===== src/rtl/systolic_feeder.sv =====
// Input skew stage for an N x N systolic PE array: buffers A by rows and B by columns,
// then streams them diagonally skewed with zero padding for FEED_LEN = 3N-2 cycles.
module systolic_feeder #(
  parameter int DATA_WIDTH = 8,
  parameter int N          = 4
) (
  input  logic                    clk,
  input  logic                    rst_n,
  input  logic                    a_wr_en,
  input  logic [$clog2(N)-1:0]    a_wr_idx,
  input  logic [DATA_WIDTH*N-1:0] a_wr_data,
  input  logic                    b_wr_en,
  input  logic [$clog2(N)-1:0]    b_wr_idx,
  input  logic [DATA_WIDTH*N-1:0] b_wr_data,
  input  logic                    start,
  output logic                    busy,
  output logic                    done,
  output logic [DATA_WIDTH*N-1:0] a_out,
  output logic [DATA_WIDTH*N-1:0] b_out,
  output logic                    we_out
);

  localparam int FEED_LEN = 3*N - 2;
  localparam int TW       = $clog2(FEED_LEN);
  localparam int IW       = $clog2(N);

  typedef enum logic {IDLE, FEED} state_t;

  state_t                  state, state_next;
  logic [TW-1:0]           t, t_next;
  logic                    feed_active;
  logic                    busy_next, done_next, we_next;
  logic [DATA_WIDTH*N-1:0] a_next, b_next;
  logic [TW-1:0]           k;
  logic                    wr_ok;

  // a_buf[i][k] = A[i][k]; b_buf[j][k] = B[k][j]
  logic [DATA_WIDTH-1:0] a_buf [N][N];
  logic [DATA_WIDTH-1:0] b_buf [N][N];

  assign wr_ok = (state == IDLE) && !start;

  always_ff @(posedge clk) begin
    if (rst_n) begin
      for (int unsigned i = 0; i < N; i++) begin
        for (int unsigned j = 0; j < N; j++) begin
          a_buf[i][j] <= '0;
          b_buf[i][j] <= '0;
        end
      end
    end else if (wr_ok) begin
      for (int unsigned j = 0; j < N; j++) begin
        if (a_wr_en) a_buf[a_wr_idx][j] <= a_wr_data[j*DATA_WIDTH +: DATA_WIDTH];
        if (b_wr_en) b_buf[b_wr_idx][j] <= b_wr_data[j*DATA_WIDTH +: DATA_WIDTH];
      end
    end
  end

  always_comb begin
    state_next  = state;
    t_next      = t;
    feed_active = 1'b0;
    busy_next   = 1'b0;
    done_next   = 1'b0;
    we_next     = 1'b0;
    case (state)
      IDLE: begin
        if (start) begin
          state_next  = FEED;
          t_next      = '0;
          feed_active = 1'b1;
          busy_next   = 1'b1;
          we_next     = 1'b1;
        end
      end
      FEED: begin
        if (t == TW'(FEED_LEN - 1)) begin
          state_next = IDLE;
          t_next     = '0;
          done_next  = 1'b1;
        end else begin
          t_next      = t + 1'b1;
          feed_active = 1'b1;
          busy_next   = 1'b1;
          we_next     = 1'b1;
        end
      end
      default: state_next = IDLE;
    endcase
  end

  // Lane i carries element t-i of its row/column; k wraps when t < i, hence the lower bound test.
  always_comb begin
    a_next = '0;
    b_next = '0;
    k      = '0;
    for (int unsigned i = 0; i < N; i++) begin
      k = t_next - TW'(i);
      if (feed_active && (t_next >= TW'(i)) && (k < TW'(N))) begin
        a_next[i*DATA_WIDTH +: DATA_WIDTH] = a_buf[i][k[IW-1:0]];
        b_next[i*DATA_WIDTH +: DATA_WIDTH] = b_buf[i][k[IW-1:0]];
      end
    end
  end

  always_ff @(posedge clk) begin
    if (rst_n) begin
      state  <= IDLE;
      t      <= '0;
      busy   <= 1'b0;
      done   <= 1'b0;
      we_out <= 1'b0;
      a_out  <= '0;
      b_out  <= '0;
    end else begin
      state  <= state_next;
      t      <= t_next;
      busy   <= busy_next;
      done   <= done_next;
      we_out <= we_next;
      a_out  <= a_next;
      b_out  <= b_next;
    end
  end

endmodule


===== config.mk =====
export PLATFORM = ihp-sg13g2
export DESIGN_NAME = systolic_feeder
export DESIGN_NICKNAME = d
export VERILOG_FILES = /design/src/rtl/systolic_feeder.sv
export SDC_FILE = /design/constraint.sdc
export NUM_CORES = 1
export LEC_CHECK = 0
export ABC_AREA = 1
export BUFFER_PORTS_ARGS = -buffer_cell sg13g2_buf_2
export CAP_MARGIN = 40
export CORE_ASPECT_RATIO = 1.5
export CORE_MARGIN = 20
export CORE_UTILIZATION = 50
export CTS_CLUSTER_SIZE = 4
export DETAILED_ROUTE_END_ITERATION = 12
export PLACE_DENSITY = 0.78
export SETUP_SLACK_MARGIN = 0.5
export SLEW_MARGIN = 20
export SYNTH_ARGS = -nofsm -noshare
export SYNTH_HDL_FRONTEND = slang
export SYNTH_SLANG_ARGS = --single-unit

===== constraint.sdc =====
create_clock -name clk -period 1.4 [get_ports clk]
set_input_delay 0.28 -clock clk [delete_from_list [all_inputs] [get_ports clk]]
set_output_delay 0.28 -clock clk [all_outputs]
set_load 0.005 [all_outputs]

## Word level (Yosys, flattened, before mapping)

Memory sizes are Yosys's and may differ from the RTL's.
Cells that the tools add are included.

| cells by class | value |
|---|---|
| add/subtract/negate cells | 4 |
| $lt $le $gt $ge | 11 |
| equal/unequal tests | 1 |
| multiplexer cells | 47 |
| bitwise logic cells | 9 |
| reductions and logical operators | 16 |

Operators by type and width:

| operator | number |
|---|---|
| 8-bit binary-select mux with 2-bit select | 8 |
| 8-bit two-way mux | 16 |
| 32-bit two-way mux | 2 |
| 32-bit OR reduction | 2 |
| 4-bit by 3-bit < comparator with 1-bit output, second input constant | 4 |
| 1-bit two-way mux | 15 |
| 3-bit greater-or-equal comparator, second input constant | 4 |
| 2-bit NOT with 3-bit output | 4 |
| 2-bit OR reduction | 5 |
| 4-bit by 2-bit greater-or-equal comparator with 1-bit output, second input constant | 2 |
| 1-bit logical AND | 8 |
| 4-bit two-way mux | 2 |
| 4-bit one-hot mux with 2 select lines | 1 |
| 4-bit by 2-bit subtractor with 4-bit output, second input constant | 2 |
| 1-bit NOT | 5 |
| 4-bit by 1-bit adder with 4-bit output, second input constant | 1 |
| 4-bit == test, second input constant | 1 |
| 4-bit by 1-bit greater-or-equal comparator with 1-bit output, second input constant | 1 |
| 2-bit two-way mux | 2 |
| 4-bit by 1-bit subtractor with 4-bit output, second input constant | 1 |
| 1-bit one-hot mux with 2 select lines | 1 |
| 1-bit logical NOT | 1 |

| storage, ports and cells | value |
|---|---|
| register bits after elaboration | 70 |
| memory bits (writable) | 256 |
| word-level logic and storage cells | 101 |
| memories kept | 2 |

Memory list:

| memory | words | width | read ports | clocked after memory_dff | write ports | line | text |
|---|---|---|---|---|---|---|---|
| a_buf | 4 | 32 | 4 | 0 | 4 | 38 | `logic [DATA_WIDTH-1:0] a_buf [N][N];` |
| b_buf | 4 | 32 | 4 | 0 | 4 | 39 | `logic [DATA_WIDTH-1:0] b_buf [N][N];` |

## Logic depth before layout (Yosys ltp)

Gate-level depths: netlist of run 1.

| logic depth | value |
|---|---|
| depth after elaboration | 8 |
| depth in mapped cells | 13 |

## Worst setup path after synthesis of run 1

OpenSTA, ideal clock, no wires.

| timing | value |
|---|---|
| path kind | register to register |
| from | register t[0] |
| to | register a_out[10] |
| arrival | 1,080 ps |
| slack | 202 ps |
| cell stages (with the launch flop) | 14 |
| path buffers | 4 |
| cells stage by stage | dfrbpq_1 > inv_2 > nor2_2 > nand2_2 > nand3_1 > buf_2 > nand2_2 > buf_8 > nor2_2 > nand2_2 > nand3_1 > buf_8 > buf_16 > nor2_1 |

| between the ends | value |
|---|---|
| word-level cells in the longest chain between the ends | 8 |

Ends and longest elaborated chain:

| item | line | text |
|---|---|---|
| start, declared | 30 | `logic [TW-1:0] t, t_next;` |
| start signal, assigned | 117 | `t <= t_next;` |
| 4-bit by 1-bit adder with 4-bit output or 4-bit == test (tied branches) | 82, 77 |  |
| 4-bit two-way mux | 77 | `if (t == TW'(FEED_LEN - 1)) begin` |
| 4-bit one-hot mux with 2 select lines | 66 | `case (state)` |
| 4-bit by 1-bit subtractor with 4-bit output or 4-bit by 1-bit greater-or-equal comparator with 1-bit output (tied branches) | 98, 99 |  |
| 4-bit by 3-bit < comparator with 1-bit output (tied with other cells) | 99 | `if (feed_active && (t_next >= TW'(i)) && (k < TW'(N))) begin` |
| 1-bit logical AND or 8-bit binary-select mux with 2-bit select (tied branches) | 99, 100 |  |
| 1-bit NOT (no source line) or 8-bit two-way mux (tied branches) | - |  |
| 2-bit OR reduction (no source line) or 8-bit two-way mux (tied branches) | - |  |
| end signal, assigned | 121 | `a_out <= a_next;` |
| end, declared | 18 | `output logic [DATA_WIDTH*N-1:0] a_out,` |

Parallel ways exist; a longest one is shown, timed or not. The select of a mux whose other input is x is not followed.
A chain may end at the register's enable or synchronous reset.

## Final worst setup path of run 1

| timing | value |
|---|---|
| from | register t[0] |
| to | register a_out[16] |

| between the ends | value |
|---|---|
| word-level cells in the longest chain between the ends | 8 |

Ends and longest elaborated chain:

| item | line |
|---|---|
| 4-bit by 1-bit adder with 4-bit output or 4-bit == test (tied branches) | 82, 77 |
| 4-bit two-way mux | 77 |
| 4-bit one-hot mux with 2 select lines | 66 |
| 4-bit by 2-bit subtractor with 4-bit output or 4-bit by 2-bit greater-or-equal comparator with 1-bit output (tied branches) | 98, 99 |
| 4-bit by 3-bit < comparator with 1-bit output (tied with other cells) | 99 |
| 1-bit logical AND or 8-bit binary-select mux with 2-bit select (tied branches) | 99, 100 |
| 1-bit NOT (no source line) or 8-bit two-way mux (tied branches) | - |
| 2-bit OR reduction (no source line) or 8-bit two-way mux (tied branches) | - |

Parallel ways exist; a longest one is shown, timed or not. The select of a mux whose other input is x is not followed.

==> metrics.cfg, run 1 <==
[setup_path]
reg2reg_depth=10
critPathRequiredTime_ns=1.58
rrSetupSlack_ns=-0.07
reg2reg_from=t[0]$_SDFF_PP0_
crit_path_max_fanout=6
cp-end-kind=flop
criticalPathCategory=flop to flop
critPathLaunchType=flop
arrival_ns=1.65
worst_r2r_endpoint=a_out[16]$_SDFF_PP0_

[outcome]
status=finished, violations left
violations=fanout limit, setup timing

[routing]
routed_wirelength_um=90700
drtIter0Drc=1787
ant_nets=0
wire_per_inst_um=37.0
drc=0
firstDrtPassIters=5
via_count=16171
vias_per_cell=6.61

[power]
ir_worst_vdd_v=0.0210
p_leak_nw=1150
powerDensity_nw_per_um2=717

[timing]
fin_crit_ns=1.47
setup_slack_ns=-0.0659
final-max-slew-violation-count=0
grt_setup_unrepaired=yes
drv_fanout=1
min_period_over_period=1.05
skew_ns=0.0151
finalSetupViolations=13
tightest_slew_ns=0.277
fmax_mhz=682
slew_headroom=0.889
hold_viol_final=0

[final_layout]
layout.cell_area.non_filler_um2=43000
n_antenna_cell=0
final_cells=2448
drive_gt1_frac=0.375
regArea_um2=16000
fillers=1619
finalNetCount=2500
areaGrowthSynthToFinish_pct=58.8
multi_input_area_um2=10400

[placement]
place_hpwl_um=50200
place_area_um2=32400
gp_congestion=0.509
place.port_buffers=139
dpl.cell_count=2233

[yosys]
yosys_warnings=1
synth_compound_area_frac=0.109
avgSynthCellArea_um2=16.1
synth_seq_cells=326
syn_area_um2=27100
synth.distinct_cells=25
yosys.area_share.simple=0.220
synth_xor_area_frac=0.00107
synth_mux_area_frac=0
ys_seq_area_frac=0.590
syn_inst=1684
synth_comb_area_leader=simple AND/OR/NAND/NOR gates

[floorplanning]
io_pins=140
nWellTaps=0
rows=74
die_h_um=325
start_util=0.510
die_w_um=230
core-area_um2=53000
die-area_um2=74700

[clock_tree]
cts_tree=done
cts_made_buffers=99
clk_pin_slew_ns=0.02
holdBufCountCts=0
cts_max_path_buffers=3
cts_sinks=326
htreeDepth=4
clock_latency_ns=0.33
root_buffer=buf_16

[grt]
grtUsagemetal3=0.153
busiest_layer=Metal2
grt_usage=0.135
grt_max_degree=17
grt_pass1_wl_um=113000
grt.metal2_usage=0.378
overflow=0
grt_use_metal4=0.0322
first_global_vias=14131
antenna_found_initial=0

[hold_path]
holdPathEnd=a_buf[0][12]$_SDFFCE_PN0P_
min_from=a_wr_data[20]
worst_hold_path_type=input port to flop
worstHoldPathCells=3

[flow_run]
drv_cap=0

==> cells by family after synthesis <==
group | after synthesis
and+or+nand+nor | 733
other | 1
buffers and inverters | 297
AOI/OAI and AO/OA | 325
DFF | 326
xor gates and xnor gates | 2
==> sequential cells by signal (all words and copies together) (netlist names) <==
signal	flops
a_buf	128
b_buf	128
a_out	32
b_out	32
t	4
done	1
state	1
==> routing by layer <==
metal / vias to the layer above / wire [µm]
Metal4: 23 / 15900
Metal5: - / 213
Metal1: 6950 / -
Metal2: 7704 / 46600
Metal3: 1494 / 27900
==> synth_stat cells (all sizes together) <==
cell      n  area [µm²]
nand2b   34         308
o21ai   257        2330
a21oi    68         628
xnor2     1        14.5
nand3   199        1810
xor2      1        14.5
tiehi     1        7.26
nor2     89         660
dfrbpq  326       16000
nor2b     1        9.07
inv     178         980
buf     119        1170
nor3      5        67.1
nand4    32         348
and3      1        12.7
nand2   372        2730
==> final cells by class <==
class / instances / share of cell area
clock buffers: 121 / 0.121
clock inverters: 1 / 0.000169
inverters: 178 / 0.0263
multi-input cells: 1060 / 0.242
flip-flops and latches: 326 / 0.373
tie cells: 326 / 0.0551
repair buffers: 436 / 0.184
==> layout by cell type (no fill, tap or decap), drive strengths merged, types with 5 or more instances in the layout <==
cell type  instances
a21oi             68
buf              557
dfrbpq           326
inv              179
nand2            372
nand2b            34
nand3            199
nand4             32
nor2              89
nor3               5
o21ai            257
tiehi            326
==> power by group <==
part           total, W  internal, W  switching, W
combinational   0.00192     0.000851       0.00107
sequential       0.0129       0.0128     0.0000782
clock            0.0160       0.0117       0.00424
==> what timing repair did <==
item | in CTS | in global routing
resized for setup | 348 | 228
pin swaps | 61 | 92
endpoints found under the setup margin | 342 | 391
setup buffers | 72 | 21
==> per-stage QoR <==
step	TNS, ns	utilization	hold slack [ns]	total power, W	setup slack, ns
6_report	-0.201	0.810	0.225	0.0308	-0.0659
5_1_grt	-3.92	0.810	0.186	0.0312	-0.181
4_1_cts	0	0.767	0.197	0.0302	0.0774
3_5_place_dp	-0.350	0.611	0.278	0.0141	-0.0530
3_3_place_gp	-0.0474	0.611	0.276	0.0141	-0.0370
2_1_floorplan	0	-	0.266	0.0137	0.223
==> critical path, stage by stage (launching register included) <==
cell      delay, ns
dfrbpq_2       0.23
xor2_1         0.13
nand3_1        0.14
buf_2          0.11
buf_8          0.10
buf_16         0.09
buf_16         0.08
buf_16         0.07
nand3_1        0.06
nand3_1        0.16
a21oi_1        0.14
==> worst max-delay path by stage <==
stage                          from                   end  slack [ns]  cells past startpoint
global placement              start  b_out[10]$_SDFF_PP0_       -0.04                     11
detailed placement            start  b_out[10]$_SDFF_PP0_       -0.05                     10
floorplan           t[0]$_SDFF_PP0_  a_out[10]$_SDFF_PP0_        0.22                     13
finish              t[0]$_SDFF_PP0_  a_out[16]$_SDFF_PP0_       -0.07                     10
global route        t[0]$_SDFF_PP0_  a_out[16]$_SDFF_PP0_       -0.18                     10
CTS                 t[0]$_SDFF_PP0_  b_out[28]$_SDFF_PP0_        0.08                     12
(Power assumes the default switching activity.)
==> run 2, diff against run 1 <==
PLACE_DENSITY = default   (was 0.78)
PLACE_DENSITY_LB_ADDON = 0.2   (was default)
clock period = 1.3 ns   (was 1.4 ns; I/O delays follow)
==> run 2 against run 1 <==
Effect of this change: global-route usage decreased by 0.72 points; sequential share of layout area increased by 0.088 points; core utilization decreased by 0.24 points; register-to-register slack got worse by 0.13 ns; critical path type unchanged; highest routed layer unchanged; routed wire length decreased by 15%; the run still ends with fanout limit, setup timing unresolved; final area decreased by 0.29%; critical path depth decreased by 1; critical endpoint is now b_buf[2][16]$_SDFFCE_PN0P_; setup slack got worse by 0.13 ns.
==> metrics.cfg, run 2 (same netlist as run 1, synthesis figures left out) <==
[routing]
route.metal4.wl_um=8890  ; -44%
drtIter0Drc=1543  ; -14%
drc=0  ; unchanged
wl_metal2_um=43600  ; -6.6%
firstDrtPassIters=5  ; unchanged
vias_per_cell=6.09  ; -7.8%
wire_per_inst_um=31.4  ; -15%
via_count=14854  ; -8.1%
metal3_length_um=24300  ; -13%
routed_wirelength_um=76700  ; -15%
routed.top_layer=Metal5
ant_nets=0  ; unchanged

[setup_path]
crit_cells=9  ; -1
criticalPathCategory=flop to flop
critPathLaunchType=flop
crit_slowest_cell=dfrbpq_2
reg2reg_depth=9  ; -1
critPathRequiredTime_ns=1.47  ; -0.11 ns
cp_cell_sequence=nor2_2 > buf_1 > nand3_1 > buf_8 > nor3_2 > buf_2 > inv_8 > buf_16 > o21ai_1
reg2reg_from=state$_SDFF_PP0_
cp-end-kind=flop
cp_top_family=buffers and inverters
arrival_ns=1.67  ; +0.02 ns
worst_r2r_endpoint=b_buf[2][16]$_SDFFCE_PN0P_
rrSetupSlack_ns=-0.20  ; -0.13 ns
crit_path_max_fanout=8  ; +2
cpPeakStageDelay_ns=0.19  ; -0.04 ns
cp.buffers_inverters=5  ; unchanged

[final_layout]
areaGrowthSynthToFinish_pct=58.3
drive_gt1_frac=0.368  ; -0.00697
fillers=1736  ; +7.2%
multi_input_area_um2=10300  ; -0.35%
final_cell_mix=326 x tiehi, 313 x dfrbpq_1, 270 x nand2_2
finalNetCount=2492  ; -0.32%
final_cells=2440  ; -0.33%
regArea_um2=16000  ; about the same
top_regs=a_buf x128, b_buf x128
n_antenna_cell=0  ; unchanged
layout_commonest_cell=tiehi

[power]
p_int_w=0.0274  ; +7.9%
comb_power_share=0.062  ; about the same
total_power_w=0.0330  ; +7.0%
sequentialPowerShare=0.421  ; +0.002
ir_worst_vdd_v=0.0140  ; -33%
pwr-share-clk=0.517  ; about the same
netSwitchingFraction=0.168  ; -0.00667
p_switching_w=0.00555  ; +3.0%
powerDensity_nw_per_um2=770  ; +7.4%
p_leak_nw=1130  ; -1.2%

[clock_tree]
cts_max_path_buffers=3  ; unchanged
holdBufCountCts=0  ; unchanged
root_buffer=buf_16
cts_tree=done
cts_sinks=326  ; unchanged
htreeDepth=4  ; unchanged
cts_made_buffers=99  ; unchanged
clock_latency_ns=0.32  ; about the same
clk_pin_slew_ns=0.02  ; about the same

[placement]
dpl.cell_count=2254  ; +0.94%
gp_congestion=0.498  ; -2.2%
dp_slack_ns=-0.424  ; -0.371 ns
place.port_buffers=139  ; unchanged
place_hpwl_um=50300  ; +0.22%

[floorplanning]
io_pins=140  ; unchanged
die-area_um2=74700  ; unchanged
rows=74  ; unchanged
start_util=0.510  ; unchanged
die_h_um=325  ; unchanged
core-area_um2=53000  ; unchanged
die_w_um=230  ; unchanged
nWellTaps=0  ; unchanged

[hold_path]
worstHoldPathCells=3  ; unchanged
worst_hold_path_type=input port to flop
min_from=a_wr_data[22]
holdPathEnd=a_buf[2][14]$_SDFFCE_PN0P_

[grt]
grt_pass1_wl_um=107000  ; -5.5%
overflow=0  ; unchanged
grt_max_degree=17  ; unchanged
first_global_vias=13770  ; -2.6%
antenna_found_initial=0  ; unchanged
grt_usage=0.128  ; -0.00717

[outcome]
violations=fanout limit, setup timing
status=finished, violations left

[timing]
skew_ns=0.00788  ; -0.00722 ns
finalSetupViolations=184  ; +171
tightest_slew_ns=0.308  ; +0.0310 ns
fmax_mhz=666  ; -2.3%
final-max-slew-violation-count=0  ; unchanged
setup_slack_ns=-0.201  ; -0.135 ns
grt_setup_unrepaired=yes
hold_viol_final=0  ; unchanged
slew_headroom=0.877  ; -0.0124
drv_fanout=1  ; unchanged
fin_crit_ns=1.50  ; +0.0349 ns
min_period_over_period=1.15  ; +0.107

[flow_run]
drv_cap=0  ; unchanged

## run 2: area by class of cell
cell class                      count  area share
Inverter                          178      0.0248
Timing Repair Buffer              428       0.184
Clock inverter                      1    0.000169
Tie cell                          326      0.0552
Sequential cell                   326       0.373
Clock buffer                      121       0.121
Multi-Input combinational cell   1060       0.241
## run 2: power by group through the flow
stage / clock (W) / sequential [W] / combinational, W
final: 0.0170 / 0.0139 / 0.00205
after floorplan: 0 / 0.0140 / 0.000806
after CTS: 0.0170 / 0.0139 / 0.00186
after detailed placement: 0 / 0.0140 / 0.00134
after global routing: 0.0175 / 0.0139 / 0.00217
after global placement: 0 / 0.0140 / 0.00132
## run 2: worst max path at each step
stage,to,slack (ns),from
final,b_buf[2][16]$_SDFFCE_PN0P_,-0.20,state$_SDFF_PP0_
after global routing,b_buf[2][16]$_SDFFCE_PN0P_,-0.28,state$_SDFF_PP0_
after CTS,a_buf[0][8]$_SDFFCE_PN0P_,-0.0004,state$_SDFF_PP0_
after detailed placement,b_out[10]$_SDFF_PP0_,-0.42,start
after global placement,b_out[20]$_SDFF_PP0_,-0.10,start
after floorplan,a_out[8]$_SDFF_PP0_,0.12,t[0]$_SDFF_PP0_
## run 2: tightest hold or removal path, cell delays in order
cell     delay [ns]
buf_2          0.06
inv_1          0.10
o21ai_1        0.09
## run 2: stage by stage
step	TNS, ns	util	cell area, µm²	hold slack [ns]
floorplan	0	-	31000	0.266
global placement	-11.74	0.629	33300	0.275
detailed placement	-17.34	0.629	33300	0.279
CTS	-0.000378	0.793	42100	0.177
global route	-37.85	0.808	42800	0.193
finish	-15.33	0.808	42800	0.226
## run 2: what timing repair did
item	4_1_cts	5_1_grt
resized for setup	349	72
setup endpoints to repair	392	392
hold endpoints to repair	0	0
pin swaps	91	40
setup buffers	49	15
## run 2: per-layer routing
metal / up-vias / GRT usage
Metal1: 6953 / -
Metal2: 6929 / 0.367
Metal4: 2 / 0.0214
Metal5: - / 0
Metal3: 970 / 0.146
==> run 3, diff against run 2 <==
CELL_PAD_IN_SITES_DETAIL_PLACEMENT = 0   (was default)
CELL_PAD_IN_SITES_GLOBAL_PLACEMENT = 1   (was default)
CORE_UTILIZATION = 43   (was 50)
==> run 3 against run 2 <==
Effect of this change: the run still ends with fanout limit, setup timing unresolved; setup slack improved by 0.14 ns; non-clock buffer count rose by 37; core utilization fell by 12 points; die area rose by 14%; final cell count rose by 1.5%; fmax rose by 10%; hold slack got worse by 0.0077 ns; global-route usage fell by 2.1 points; largest cell class unchanged.
==> metrics.cfg, run 3 (same netlist as run 1, synthesis figures left out) <==
[routing]
drc=0  ; unchanged
routed_wirelength_um=70500  ; -8.1%
firstDrtPassIters=5  ; unchanged
drtIter0Drc=733  ; -52%
ant_nets=0  ; unchanged
vias_per_cell=5.56  ; -8.7%
via_count=13755  ; -7.4%
wire_per_inst_um=28.5  ; -9.5%

[final_layout]
n_antenna_cell=0  ; unchanged
multi_input_area_um2=10200  ; -1.1%
layout_commonest_cell=tiehi
final_cell_mix=326 x tiehi, 308 x dfrbpq_1, 276 x nand2_2
finalNetCount=2529  ; +1.5%
fillers=2800  ; +61%
drive_gt1_frac=0.355  ; -0.0134
areaGrowthSynthToFinish_pct=56.6
final_cells=2476  ; +1.5%
top_regs=a_buf x128, b_buf x128
regArea_um2=16000  ; about the same

[floorplanning]
start_util=0.438  ; -0.0726
die-area_um2=85000  ; +14%
die_w_um=245  ; +6.5%
io_pins=140  ; unchanged
nWellTaps=0  ; unchanged
die_h_um=347  ; +6.9%
rows=80  ; +8.1%
core-area_um2=61800  ; +17%

[clock_tree]
clock_latency_ns=0.33  ; about the same
clk_pin_slew_ns=0.02  ; about the same
cts_tree=done
root_buffer=buf_16
cts_sinks=326  ; unchanged
cts_made_buffers=99  ; unchanged
cts_max_path_buffers=3  ; unchanged
htreeDepth=4  ; unchanged

[timing]
fin_crit_ns=1.36  ; -0.141 ns
tightest_slew_ns=0.313  ; +0.00503 ns
hold_viol_final=0  ; unchanged
skew_ns=0.00970  ; +0.00183 ns
drv_fanout=1  ; unchanged
final-max-slew-violation-count=0  ; unchanged
min_period_over_period=1.05  ; -0.109
setup_tns_ns=-0.631  ; +14.70 ns
setup_slack_ns=-0.0594  ; +0.141 ns
finalSetupViolations=35  ; -81%
slew_headroom=0.875  ; -0.00200
grt_setup_unrepaired=yes
fmax_mhz=736  ; +10%

[setup_path]
reg2reg_from=t[1]$_SDFF_PP0_
critPathRequiredTime_ns=1.50  ; +0.03 ns
worst_r2r_endpoint=a_out[23]$_SDFF_PP0_
cp-end-kind=flop
critPathLaunchType=flop
arrival_ns=1.56  ; -0.11 ns
crit_path_max_fanout=8  ; unchanged
rrSetupSlack_ns=-0.06  ; +0.14 ns
criticalPathCategory=flop to flop
reg2reg_depth=10  ; +1

[hold_path]
worst_hold_path_type=input port to flop
worstHoldPathCells=3  ; unchanged
holdPathEnd=a_buf[3][7]$_SDFFCE_PN0P_
min_from=a_wr_data[31]

[grt]
grt_pass1_wl_um=102000  ; -4.7%
antenna_found_initial=0  ; unchanged
first_global_vias=13359  ; -3.0%
grt_usage=0.107  ; -0.0206
overflow=0  ; unchanged
grt_max_degree=17  ; unchanged

[outcome]
status=finished, violations left
violations=fanout limit, setup timing

[placement]
dp_slack_ns=-0.160  ; +0.264 ns
gp_congestion=0.537  ; +7.9%
dpl.cell_count=2276  ; +0.98%
place_hpwl_um=52700  ; +4.7%
place.port_buffers=139  ; unchanged

[flow_run]
drv_cap=0  ; unchanged

[power]
powerDensity_nw_per_um2=773  ; +0.47%
ir_worst_vdd_v=0.0232  ; +66%
p_leak_nw=1630  ; +43%

[run 3: changes by cell type in the layout (fill, tap and decap cells not counted), moves of 5 or more]
cell      before  now
a21oi_1       19   42
dfrbpq_2      13   18
buf_1         62  103
nand2_1      102   96
buf_16       178  158
nand2_2      270  276
buf_4         17   27
dfrbpq_1     313  308
a21oi_2       49   26
[run 3: cell type report]
| class | instances | area share |
|---|---|---|
| Sequential cell | 326 | 0.378 |
| Multi-Input combinational cell | 1060 | 0.241 |
| Timing Repair Buffer | 465 | 0.178 |
| Clock inverter | 1 | 0.000171 |
| Tie cell | 326 | 0.0559 |
| Inverter | 178 | 0.0249 |
| Clock buffer | 120 | 0.122 |
[run 3: power breakdown]
group          internal (W)  switching (W)  total (W)
clock network        0.0126        0.00437     0.0170
logic              0.000871        0.00100    0.00188
registers            0.0138      0.0000692     0.0139
total                0.0273        0.00545     0.0328
[run 3: how the worst max path moves through the flow]
| stage | from | end | slack (ns) | cells after the start |
|---|---|---|---|---|
| after global routing | t[1]$_SDFF_PP0_ | a_out[17]$_SDFF_PP0_ | -0.15 | 10 |
| final | t[1]$_SDFF_PP0_ | a_out[23]$_SDFF_PP0_ | -0.06 | 10 |
| after global placement | start | a_out[24]$_SDFF_PP0_ | -0.14 | 11 |
| after floorplan | t[0]$_SDFF_PP0_ | a_out[8]$_SDFF_PP0_ | 0.12 | 13 |
| after CTS | t[1]$_SDFF_PP0_ | b_out[14]$_SDFF_PP0_ | 0.02 | 11 |
| after detailed placement | start | b_out[30]$_SDFF_PP0_ | -0.16 | 11 |
[run 3: what timing repair did]
item                       4_1_cts  5_1_grt
resized for setup              228      147
setup endpoints to repair      392      392
pin swaps                       34       50
hold buffers                     0        0
setup buffers                   50       29
[run 3: through the flow]
step            util  total power, W  area (µm²)  hold slack (ns)
4_1_cts        0.658          0.0326       40700            0.181
2_1_floorplan      -          0.0148       31000            0.266
6_report       0.685          0.0328       42400            0.219
3_3_place_gp   0.541          0.0154       33500            0.274
5_1_grt        0.685          0.0334       42400            0.190
3_5_place_dp   0.541          0.0154       33500            0.278
[run 3: routing by layer]
metal,track usage,routed length [µm],vias up
Metal5,0,42,-
Metal4,0.0107,4360,8
Metal1,-,-,7020
Metal2,0.309,42100,6268
Metal3,0.131,24000,459
[run 3: worst max-delay path, cell delays in order, from the launching register on]
cell	delay [ns]
dfrbpq_2	0.21
xor2_1	0.13
nand3_1	0.16
nand2_2	0.12
buf_8	0.10
buf_8	0.07
xnor2_1	0.09
nand2_2	0.09
buf_8	0.11
buf_4	0.09
a21oi_2	0.07
